[src/rtl/case_sel_arbiter.sv]
// case_sel_arbiter: round-robin arbiter sharing one 2-bit-select decoder among 4 requesters.
//
// Ports:
//   clk        rising-edge clock
//   rst_n      asynchronous active-low reset
//   req[3:0]   request per requester, bit i belongs to requester i
//   done       granted requester finished (sampled only while busy)
//   gnt[3:0]   registered one-hot grant
//   sel[1:0]   binary index of the granted requester; holds last index when idle
//   sel_valid  high while sel addresses a granted requester
//   timeout    one-cycle pulse marking a forced release at the hold limit
module case_sel_arbiter #(
  parameter int unsigned MAX_HOLD = 8,
  parameter int unsigned CNT_W    = 4
) (
  input  logic       clk,
  input  logic       rst_n,
  input  logic [3:0] req,
  input  logic       done,
  output logic [3:0] gnt,
  output logic [1:0] sel,
  output logic       sel_valid,
  output logic       timeout
);

  typedef enum logic [1:0] {
    StIdle = 2'b00,
    StBusy = 2'b01,
    StGap  = 2'b10
  } state_e;

  localparam logic [CNT_W-1:0] HoldLast = CNT_W'(MAX_HOLD - 1);

  state_e           r_state;
  logic [3:0]       r_gnt;
  logic [1:0]       r_sel;
  logic             r_sel_valid;
  logic             r_timeout;
  logic [1:0]       r_ptr;
  logic [CNT_W-1:0] r_hold_cnt;

  logic [3:0] w_rot;
  logic [1:0] w_ofs;
  logic [1:0] w_winner;
  logic [3:0] w_onehot;
  logic       w_any;
  logic       w_exit_done;
  logic       w_exit_drop;
  logic       w_exit_lim;
  logic       w_exit;
  logic       w_timeout;

  // Rotate requests so bit 0 is the requester at ptr, then take the first set bit.
  // Any unknown request bit falls to the default arms, so the winner is always 2-state.
  always_comb begin
    w_rot = req;
    case (r_ptr)
      2'd0:    w_rot = req;
      2'd1:    w_rot = {req[0], req[3:1]};
      2'd2:    w_rot = {req[1:0], req[3:2]};
      2'd3:    w_rot = {req[2:0], req[3]};
      default: w_rot = 4'b0000;
    endcase

    w_ofs = 2'd0;
    casez (w_rot)
      4'b???1: w_ofs = 2'd0;
      4'b??10: w_ofs = 2'd1;
      4'b?100: w_ofs = 2'd2;
      4'b1000: w_ofs = 2'd3;
      default: w_ofs = 2'd0;
    endcase

    w_winner = r_ptr + w_ofs;

    w_onehot = 4'b0000;
    case (w_winner)
      2'd0:    w_onehot = 4'b0001;
      2'd1:    w_onehot = 4'b0010;
      2'd2:    w_onehot = 4'b0100;
      2'd3:    w_onehot = 4'b1000;
      default: w_onehot = 4'b0000;
    endcase

    w_any       = |req;
    w_exit_done = done;
    w_exit_drop = ~req[r_sel];
    w_exit_lim  = (r_hold_cnt == HoldLast);
    w_exit      = w_exit_done | w_exit_drop | w_exit_lim;
    // Limit coinciding with done or a dropped request counts as a normal release.
    w_timeout   = w_exit_lim & ~w_exit_done & ~w_exit_drop;
  end

  always_ff @(posedge clk or negedge rst_n) begin
    if (!rst_n) begin
      r_state     <= StIdle;
      r_gnt       <= 4'b0000;
      r_sel       <= 2'b00;
      r_sel_valid <= 1'b0;
      r_timeout   <= 1'b0;
      r_ptr       <= 2'b00;
      r_hold_cnt  <= '0;
    end else begin
      case (r_state)
        StIdle: begin
          if (w_any) begin
            r_state     <= StBusy;
            r_gnt       <= w_onehot;
            r_sel       <= w_winner;
            r_sel_valid <= 1'b1;
            r_hold_cnt  <= '0;
          end
        end
        StBusy: begin
          if (w_exit) begin
            r_state     <= StGap;
            r_gnt       <= 4'b0000;
            r_sel_valid <= 1'b0;
            r_ptr       <= r_sel + 2'd1;
            r_timeout   <= w_timeout;
          end else begin
            // Cannot wrap: the limit check forces exit before the counter overflows.
            r_hold_cnt <= r_hold_cnt + 1'b1;
          end
        end
        StGap: begin
          r_state   <= StIdle;
          r_timeout <= 1'b0;
        end
        default: begin
          r_state     <= StIdle;
          r_gnt       <= 4'b0000;
          r_sel       <= 2'b00;
          r_sel_valid <= 1'b0;
          r_timeout   <= 1'b0;
          r_ptr       <= 2'b00;
          r_hold_cnt  <= '0;
        end
      endcase
    end
  end

  assign gnt       = r_gnt;
  assign sel       = r_sel;
  assign sel_valid = r_sel_valid;
  assign timeout   = r_timeout;

endmodule

[config.mk]
export PLATFORM = asap7
export DESIGN_NAME = case_sel_arbiter
export DESIGN_NICKNAME = d
export VERILOG_FILES = /design/src/rtl/case_sel_arbiter.sv
export SDC_FILE = /design/constraint.sdc
export NUM_CORES = 1
export LEC_CHECK = 0
export BUFFER_PORTS_ARGS = -buffer_cell BUFx4_ASAP7_75t_R
export CAP_MARGIN = 30
export CORE_UTILIZATION = 40
export CORNER = BC
export DETAILED_ROUTE_END_ITERATION = 8
export GPL_TIMING_DRIVEN = 0
export PLACE_DENSITY = 0.61
export SLEW_MARGIN = 20
export SYNTH_ARGS = -nofsm -noshare
export SYNTH_HDL_FRONTEND = slang
export SYNTH_SLANG_ARGS = --single-unit
[constraint.sdc]
# times in ps, capacitances in fF
create_clock -name clk -period 330 [get_ports clk]
set_input_delay 33 -clock clk [delete_from_list [all_inputs] [get_ports clk]]
set_output_delay 33 -clock clk [all_outputs]
set_load 2 [all_outputs]
==> results by group, run 1 <==
Global routing
  • Aggregate global routing overflow: 0
  • Vias in the first global route: 960
  • GRT Util Overall: 0.0520
  • Largest net degree at the start of global routing: 17
  • First-pass GRT wire length: 441 um

Finish
  • Nets: 147
  • Final Core Density: 0.509
  • Area of the multi-input gates: 7.30 um^2
  • Layout cell share with drive strength beyond 1: 0.297
  • Layout Cells excl Fill: 182
  • ANT cells: 0
  • # fillers: around 200
  • Register Area: 6.07 um^2
  • Area grow syn2layout: 23.0%

Logic synthesis
  • Top cell type's share of synthesized area: 0.412
  • Adder-Cell Fraction of Synth Area: 0.00891
  • Xor and xnor area share after synthesis: 0.0109
  • Simple-gate share of the synthesized area: 0.195
  • Post-synthesis cell type count: 29
  • Seq/Total Area, Yosys: 0.412
  • Yosys reg bits: 16
  • Largest family of logic cells by synthesized area: compound AO/OA/AOI/OAI gates
  • Synthesis warning total: 1
  • Syn Inst Count: 108
  • Compound-Gate Fraction of Synth Area: 0.281
  • Largest cells by area after synthesis: DFFASRHQNx1 (41%), AO21x1 (5.9%), INVx1 (5.9%), NOR2x1 (5.3%), AND2x2 (4.2%)
  • Cell accounting for the most synthesized area: DFFASRHQNx1
  • Mapped Area: 14.7 um^2
  • Mapped Avg Cell Area: 0.136 um^2

Drt
  • First DRT Iteration DRCs: 28
  • Antenna Nets Post-Route: 0
  • Via count: 1064
  • Initial DRT Pass Iterations: 3
  • Vias per cell: 5.85
  • DRC: 0
  • Avg WL per Cell: 1.42 um
  • Post-Route WL: 259 um

Timing
  • Worst Skew: 2.78 ps
  • Worst-Margin Slew: between 40 and 50 ps
  • Period utilisation layout: 0.536
  • Final number of hold-violating endpoints: 0
  • Max-slew headroom: 0.852
  • Setup violations, final: 0
  • Max Clock Freq: roughly 5700 MHz
  • Setup TNS: 0 ps
  • RSZ-0062 raised after global routing: no
  • Final min period: 177 ps
  • Final Slew Violations: 0

CTS
  • Total of cells resized after clock tree synthesis: 0
  • Clock Latency Late Sink: roughly 32 ps
  • CTS tree: built
  • Root buf cell: BUFx2
  • TritonCTS Buffers: 3
  • Cts hold-fix bufs: 0
  • Max Buffers Root-to-Sink: 2
  • Worst-path clk slew: 21 ps
  • Sink Count: 16
  • Setup bufs post-CTS: 0
  • H-tree Lvls: 1

Floorplan
  • Core ar.: between 30 and 40 um^2
  • Die Span Y: 8.07 um
  • Die area: 65.1 um^2
  • Die X: 8.07 um
  • Initial core utilization: 0.414
  • Ports: 15
  • Rows: 22

Run
  • Max-Cap Viols: 0

Place
  • DP Cell Count: 179
  • # port buffers: 12
  • Final Wtd Congestion: 0.489
  • DP Wirelength: between 150 and 200 um

Critical path
  • Setup slack, reg-to-reg: approximately 150 ps
  • CP Launch Type: register
  • Critical Path RT: 360 ps
  • Critical path type: register to register
  • Cell depth of the worst flop-to-flop path: 6
  • Reg2Reg Launch Point: sel[1]
  • CP endpoint kind: register
  • Reg-to-Reg End: gnt[1]
  • Worst-path maximum fanout: 10
  • Worst EP arrival: 206 ps

Pwr
  • Register share of total power: 0.335
  • P_sw: approximately 0.15 mW
  • PwrDens: 20000 nW/um^2
  • Worst ir drop on vdd: 3.55 mV
  • Net Sw Frac: 0.408
  • Lkg Pwr: 8.19 nW
  • Clk pwr share: 0.097
  • Pint: 0.214 mW
  • Comb pwr share: 0.568

Min path
  • Worst hold path type: primary input to async pin

Status
  • Status: finished, final reports clean
[cells in the mapped netlist, drive strengths merged]
cell type and count:
AO31 1, AOI21 2, OA21 2, OAI21 3
DFFASRHQN 16, AND4 1, MAJ 1, OA211 3
AND2 8, OR4 1, NAND3 1, OR2 2
AO221 3, AND3 2, TIEHI 1, NOR2 9
AOI22 1, AO32 4, OR3 2, NOR3 1
INV 20, NAND2 3, XOR2 1, AO22 4
AO21 13, BUF 3
[metal layers]
metal	wire length, um	vias up	global-route usage
M5	7	0	0.0172
M7	0	-	0
M6	0	0	0
M4	22	8	0.0189
M2	103	592	0.127
M1	-	414	-
M3	125	50	0.0932
[placed cells by master, fill, tap and decap left out]
cell type,count
MAJx2,1
AO21x2,3
OA211x2,3
AOI21x1,2
AND2x4,1
OR3x1,2
OR2x2,2
NOR2x1,9
AND4x2,1
AOI22x1,1
BUFx4,12
DFFASRHQNx1,16
AO22x1,3
AO21x1,10
BUFx6f,3
INVx1,20
TIEHIx1,16
OA21x2,2
OAI21x1,3
OR4x1,1
NAND3x1,1
AO22x2,1
NAND2x1,3
NOR3x1,1
AO221x1,3
XOR2x2,1
AO32x1,4
BUFx2,3
AND2x2,7
AND3x1,2
AO31x2,1
[kinds of logic (layout without fill, tap and decap cells)]
logic type | after synthesis | in the layout
XOR/XNOR | 1 | 1
buffers and inverters | 23 | 38
AO/OA/AOI/OAI | 36 | 36
adder cells (fa/ha/maj) | 1 | 1
flip-flops | 16 | 16
other | 1 | 16
AND/OR/NAND/NOR | 30 | 30
[metrics by stage]
stage	setup WS, ps	hold WS [ps]	power, mW	cell area [um^2]
detailed placement	151	42.4	0.329	17.9
global placement	151	41.7	0.326	17.9
CTS	155	2.14	0.364	18.1
global route	150	0.409	0.377	18.1
floorplan	162	16.1	0.285	15.4
finish	153	1.13	0.361	18.1
[layout make-up]
cell class,instances,area share
clock buffers,3,0.0121
repair buffers,12,0.0676
multi-input cells,68,0.403
plain buffers,3,0.0242
flip-flops and latches,16,0.335
inverters,20,0.0483
well taps,44,0.0709
tie cells,16,0.0386
[state kept, by name, indices dropped and copies added (netlist names)]
signal      count
r_hold_cnt      4
r_ptr           2
sel             2
timeout         1
r_state         2
sel_valid       1
gnt             4
[worst max-delay path, cell delays in order, from the launching register on]
cell and delay (ps):
DFFASRHQNx1 54, AND2x2 22, AO21x1 16, AO22x2 19, BUFx6f 15, AO21x2 23
AO32x1 23
[how the worst max path moves through the flow]
| stage | from | end | slack [ps] |
|---|---|---|---|
| 2_1_floorplan | sel[1] | r_hold_cnt[1] | 162 |
| 3_3_place_gp | req[3] | r_hold_cnt[1] | 151 |
| 3_5_place_dp | req[3] | r_hold_cnt[1] | 151 |
| 4_1_cts | sel[1] | gnt[1] | 155 |
| 5_1_grt | sel[1] | gnt[3] | 150 |
| 6_report | sel[1] | gnt[1] | 153 |
[power by group through the flow]
stage	sequential (mW)	clock, mW	combinational, mW
floorplan	0.120	0	0.165
global placement	0.122	0	0.204
detailed placement	0.123	0	0.206
CTS	0.121	0.0359	0.207
global route	0.123	0.0378	0.216
finish	0.121	0.0351	0.205
No activity file was read; power rests on OpenSTA's default activity.
==> run 2: changes to the inputs <==
Clock period 330 ps to 170 ps, I/O delays scaled along.
==> results by group, run 2 (synthesized netlist as in run 1, its figures left out) <==
Pwr
  • Lkg Pwr: 8.60 nW (+5.0%)
  • Worst ir drop on vdd: 7.20 mV (+100%)
  • Total power: 0.722 mW (+100%)
  • PwrDens: 38800 nW/um^2 (+94%)

Drt
  • Via count: 1085 (+2.0%)
  • Initial DRT Pass Iterations: 3 (unchanged)
  • First DRT Iteration DRCs: 17 (-39%)
  • Antenna Nets Post-Route: 0 (unchanged)
  • Post-Route WL: 281 um (+8.5%)
  • Vias per cell: 5.77 (-1.3%)
  • Avg WL per Cell: 1.49 um (+5.0%)
  • DRC: 0 (unchanged)

Critical path
  • CP startpoint: r_hold_cnt[2]
  • Cell depth of the worst flop-to-flop path: 5 (-1)
  • Reg-to-Reg End: gnt[1]
  • Critical path type: register to register
  • Worst EP arrival: 187 ps (-19 ps)
  • Reg2Reg Launch Point: r_hold_cnt[2]
  • CP Launch Type: register
  • Worst-path maximum fanout: 5 (-5)
  • Setup slack, reg-to-reg: 2 ps (-151 ps)
  • CP endpoint kind: register
  • Critical Path RT: 189 ps (-170 ps)

Place
  • DP Wirelength: 200 um (unchanged)
  • # port buffers: 12 (unchanged)
  • Final Wtd Congestion: 0.489 (unchanged)
  • Worst slack, placed: -3.32 ps (-154 ps)
  • DP Cell Count: 179 (unchanged)

CTS
  • CTS tree: built
  • H-tree Lvls: 1 (unchanged)
  • Root buf cell: BUFx2
  • Worst-path clk slew: 21 ps (about the same)
  • Max Buffers Root-to-Sink: 2 (unchanged)
  • Sink Count: 16 (unchanged)
  • Clock Latency Late Sink: 32 ps (about the same)
  • TritonCTS Buffers: 3 (unchanged)

Finish
  • Area grow syn2layout: 26.3%
  • Layout cell share with drive strength beyond 1: 0.326 (+0.0293)
  • Commonest cells after routing, fill and taps aside: INVx1 (20), DFFASRHQNx1 (16), TIEHIx1 (16)
  • Layout Cells excl Fill: 188 (+3.3%)
  • Commonest non-fill, non-tap cell in the layout: INVx1
  • Nets: 153 (+4.1%)
  • ANT cells: 0 (unchanged)

Timing
  • Max Clock Freq: 5950 MHz (+5.2%)
  • Period utilisation layout: 0.989 (+0.453)
  • Setup violations, final: 0 (unchanged)
  • Worst Hold Margin: 15.9 ps (+14.8 ps)
  • Final min period: 168 ps (-8.67 ps)
  • Final number of hold-violating endpoints: 0 (unchanged)
  • Max-slew headroom: 0.836 (-0.0159)
  • Worst-Margin Slew: 52.3 ps (+5.10 ps)
  • Setup TNS: 0 ps (unchanged)
  • RSZ-0062 raised after global routing: yes
  • Final Slew Violations: 0 (unchanged)
  • Worst Skew: 2.21 ps (-0.568 ps)
  • Worst Setup Slack, final: 1.86 ps (-151 ps)

Status
  • Status: finished, final reports clean

Floorplan
  • Die area: 65.1 um^2 (unchanged)
  • Rows: 22 (unchanged)
  • Initial core utilization: 0.414 (unchanged)
  • Ports: 15 (unchanged)
  • Die X: 8.07 um (unchanged)
  • Die Span Y: 8.07 um (unchanged)
  • Core ar.: 35.6 um^2 (unchanged)

Min path
  • Worst hold path type: primary input to async pin

Global routing
  • First-pass GRT wire length: 445 um (+0.91%)
  • Vias in the first global route: 982 (+2.3%)
  • Aggregate global routing overflow: 0 (unchanged)
  • GRT Util Overall: 0.0525 (+0.000444)
  • Largest net degree at the start of global routing: 17 (unchanged)

Run
  • Max-Cap Viols: 0 (unchanged)
[run 2: changes by cell type in the layout (fill, tap and decap cells not counted)]
cell    delta
BUFx3      +4
BUFx6f     -1
AO22x2     +1
BUFx2      +2
[run 2: timing repair]
action                                 CTS  global route
setup endpoints to repair                9            11
endpoints found under the hold margin   16             0
hold buffers                             2             0
setup buffers                            3             1
gates resized for setup                  0             1
pin swaps                                2             1
gates cloned                             0             1
[run 2: cell type report]
cell class,count,area (um^2)
repair buffers,18,1.72
plain buffers,2,0.292
well taps,44,1.28
fillers,206,17.0
clock buffers,3,0.219
multi-input cells,69,7.45
inverters,20,0.875
tie cells,16,0.700
flip-flops and latches,16,6.07
[run 2: critical path, cell delays in order, from the launching register on]
cell and delay [ps]:
DFFASRHQNx1 51, NOR3x1 21, NAND2x1 21, AND2x2 22, AO21x2 20, AO32x1 19
[run 2: worst max path at each step]
| stage | end | slack, ps |
|---|---|---|
| after global placement | gnt[3] | -2 |
| after floorplan | r_hold_cnt[1] | 2 |
| final | gnt[1] | 2 |
| after CTS | gnt[1] | -0.5 |
| after global routing | gnt[3] | -3 |
| after detailed placement | gnt[1] | -3 |
[run 2: metrics by stage]
stage                     utilization  area (um^2)
after global routing            0.523         18.6
after floorplan                     -         15.4
after global placement          0.502         17.9
after detailed placement        0.502         17.9
after CTS                       0.516         18.4
final                           0.523         18.6
[run 2: per-layer routing]
layer / routed length, um / vias up / GRT usage / share of wire
M3: 137 / 44 / 0.0937 / 0.49
M4: 20 / 8 / 0.0176 / 0.071
M7: 0 / - / 0 / 0
M6: 0 / 0 / 0 / 0
M5: 7 / 0 / 0.0172 / 0.025
M1: - / 429 / - / -
M2: 115 / 604 / 0.130 / 0.41
[run 2: report_power, final]
part	internal (mW)	switching, mW	leakage [nW]
combinational	0.219	0.203	6.76
clock	0.0242	0.0444	0.130
sequential	0.184	0.0470	1.72
total	0.427	0.295	8.60
==> run 3: changes to the inputs <==
Settings changed: MAX_ROUTING_LAYER set to M5.
==> results by group, run 3 (synthesized netlist as in run 1, its figures left out) <==
Status
  • Status: finished, final reports clean

Pwr
  • Register share of total power: 0.319 (about the same)
  • P_sw: 0.296 mW (+0.50%)
  • Pint: 0.427 mW (about the same)
  • Worst ir drop on vdd: 7.21 mV (about the same)
  • Net Sw Frac: 0.409 (+0.00121)
  • Comb pwr share: 0.584 (about the same)
  • Clk pwr share: 0.096 (about the same)
  • Total power: 0.723 mW (+0.20%)
  • Lkg Pwr: 8.60 nW (unchanged)
  • PwrDens: 38900 nW/um^2 (+0.20%)

Timing
  • Final number of hold-violating endpoints: 0 (unchanged)
  • Max-slew headroom: 0.834 (-0.00269)
  • RSZ-0062 raised after global routing: yes
  • Setup violations, final: 0 (unchanged)
  • Period utilisation layout: 0.994 (+0.00534)
  • Setup TNS: 0 ps (unchanged)
  • Worst Skew: 2.63 ps (+0.425 ps)
  • Final Slew Violations: 0 (unchanged)
  • Worst-Margin Slew: 53.2 ps (+0.862 ps)
  • Final min period: 169 ps (+0.907 ps)
  • Max Clock Freq: 5920 MHz (-0.54%)
  • Worst Setup Slack, final: 0.957 ps (-0.907 ps)

Place
  • DP Wirelength: 200 um (unchanged)
  • # port buffers: 12 (unchanged)
  • Placed Area: 17.9 um^2 (unchanged)
  • Worst slack, placed: -3.37 ps (-0.0454 ps)
  • Final Wtd Congestion: 0.534 (+9.2%)

Critical path
  • Crit path depth: 5 (unchanged)
  • Worst stage delay on the critical path: 52 ps (about the same)
  • Worst-path maximum fanout: 5 (unchanged)
  • Worst Setup EP: gnt[1]
  • Cell depth of the worst flop-to-flop path: 5 (unchanged)
  • Cell at the slowest stage of the critical path: DFFASRHQNx1
  • Worst EP arrival: 188 ps (about the same)
  • Reg-to-Reg End: gnt[1]
  • Setup slack, reg-to-reg: 1 ps (about the same)
  • Critical Path RT: 189 ps (about the same)
  • Reg2Reg Launch Point: r_hold_cnt[2]
  • Critical path type: register to register
  • CP delay by family, top: simple AND/OR/NAND/NOR gates
  • CP bufs+invs: 0 (unchanged)
  • Critical-path cell list: NOR3x1 > NAND2x1 > AND2x2 > AO21x2 > AO32x1
  • CP startpoint: r_hold_cnt[2]
  • CP Launch Type: register
  • CP endpoint kind: register

Global routing
  • First-pass GRT wire length: 446 um (+0.22%)
  • GRT Util Overall: 0.0685 (+0.0160)
  • Aggregate global routing overflow: 0 (unchanged)
  • Largest net degree at the start of global routing: 17 (unchanged)
  • Vias in the first global route: 977 (-0.51%)

Floorplan
  • Rows: 22 (unchanged)
  • Ports: 15 (unchanged)
  • Initial core utilization: 0.414 (unchanged)
  • Die area: 65.1 um^2 (unchanged)
  • Die X: 8.07 um (unchanged)
  • Core ar.: 35.6 um^2 (unchanged)
  • Die Span Y: 8.07 um (unchanged)

CTS
  • Max Buffers Root-to-Sink: 2 (unchanged)
  • CTS tree: built
  • TritonCTS Buffers: 3 (unchanged)
  • H-tree Lvls: 1 (unchanged)
  • Worst-path clk slew: 21 ps (about the same)
  • Clock Latency Late Sink: 32 ps (about the same)
  • Sink Count: 16 (unchanged)
  • Root buf cell: BUFx2

Min path
  • Worst hold path type: primary input to async pin

Drt
  • Avg WL per Cell: 1.50 um (+0.36%)
  • Vias per cell: 5.81 (+0.65%)
  • DRC: 0 (unchanged)
  • Antenna Nets Post-Route: 0 (unchanged)
  • First DRT Iteration DRCs: 23 (+6)
  • Via count: 1092 (+0.65%)
  • Post-Route WL: 282 um (+0.36%)
  • Initial DRT Pass Iterations: 3 (unchanged)

Finish
  • Commonest non-fill, non-tap cell in the layout: INVx1
  • ANT cells: 0 (unchanged)
  • Final Core Density: 0.523 (unchanged)
  • Area grow syn2layout: 26.3% (unchanged)
  • Commonest cells after routing, fill and taps aside: INVx1 (20), DFFASRHQNx1 (16), TIEHIx1 (16)
  • Design area: 18.6 um^2 (unchanged)
  • Layout cell share with drive strength beyond 1: 0.326 (unchanged)
  • Nets: 153 (unchanged)

Run
  • Max-Cap Viols: 0 (unchanged)
==> run 3: cell counts in the layout (fill, tap and decap cells not counted) <==
No cell type changed its count.
==> run 3: how the worst min path moves through the flow <==
stage / to / from
after floorplan: gnt[0] / rst_n
after global placement: r_hold_cnt[3] / rst_n
after detailed placement: r_hold_cnt[3] / rst_n
after CTS: r_hold_cnt[3] / rst_n
after global routing: r_hold_cnt[3] / rst_n
final: r_hold_cnt[3] / rst_n
==> run 3: layout make-up <==
cell class / instances / area [um^2]
plain buffers: 2 / 0.292
repair buffers: 18 / 1.72
clock buffers: 3 / 0.219
well taps: 44 / 1.28
inverters: 20 / 0.875
tie cells: 16 / 0.700
flip-flops and latches: 16 / 6.07
multi-input cells: 69 / 7.45
fillers: 206 / 17.0
==> run 3: metal layers <==
layer / track usage / share of wire / wire length (um) / vias to the layer above
M5: 0.0145 / 0.018 / 5 / 0
M7: - / 0 / 0 / -
M2: 0.131 / 0.41 / 116 / 608
M3: 0.0957 / 0.50 / 140 / 47
M4: 0.0157 / 0.067 / 19 / 8
M6: - / 0 / 0 / 0
M1: - / - / - / 429
==> run 3: power by group through the flow <==
stage	combinational, mW	sequential, mW	clock, mW
after global placement	0.396	0.238	0
after floorplan	0.321	0.233	0
after global routing	0.443	0.234	0.0734
after CTS	0.408	0.233	0.0696
final	0.422	0.231	0.0696
after detailed placement	0.400	0.239	0
==> run 3: worst register-to-register path, stage delays in order (launching register included) <==
cell	delay, ps
DFFASRHQNx1	52
NOR3x1	21
NAND2x1	21
AND2x2	23
AO21x2	20
AO32x1	20
==> run 3: stage by stage <==
step | hold slack [ps] | instances
2_1_floorplan | 0.0965 | 123
3_5_place_dp | 26.5 | 179
3_3_place_gp | 26.7 | 179
4_1_cts | 16.9 | 186
6_report | 15.4 | 188
5_1_grt | 16.3 | 188
==> run 3: what timing repair did <==
item                       4_1_cts  5_1_grt
pin swaps                        2        1
setup buffers                    3        1
hold buffers                     2        0
hold endpoints to repair        16        0
gates resized for setup          0        1
gates cloned                     0        1
setup endpoints to repair        9       11
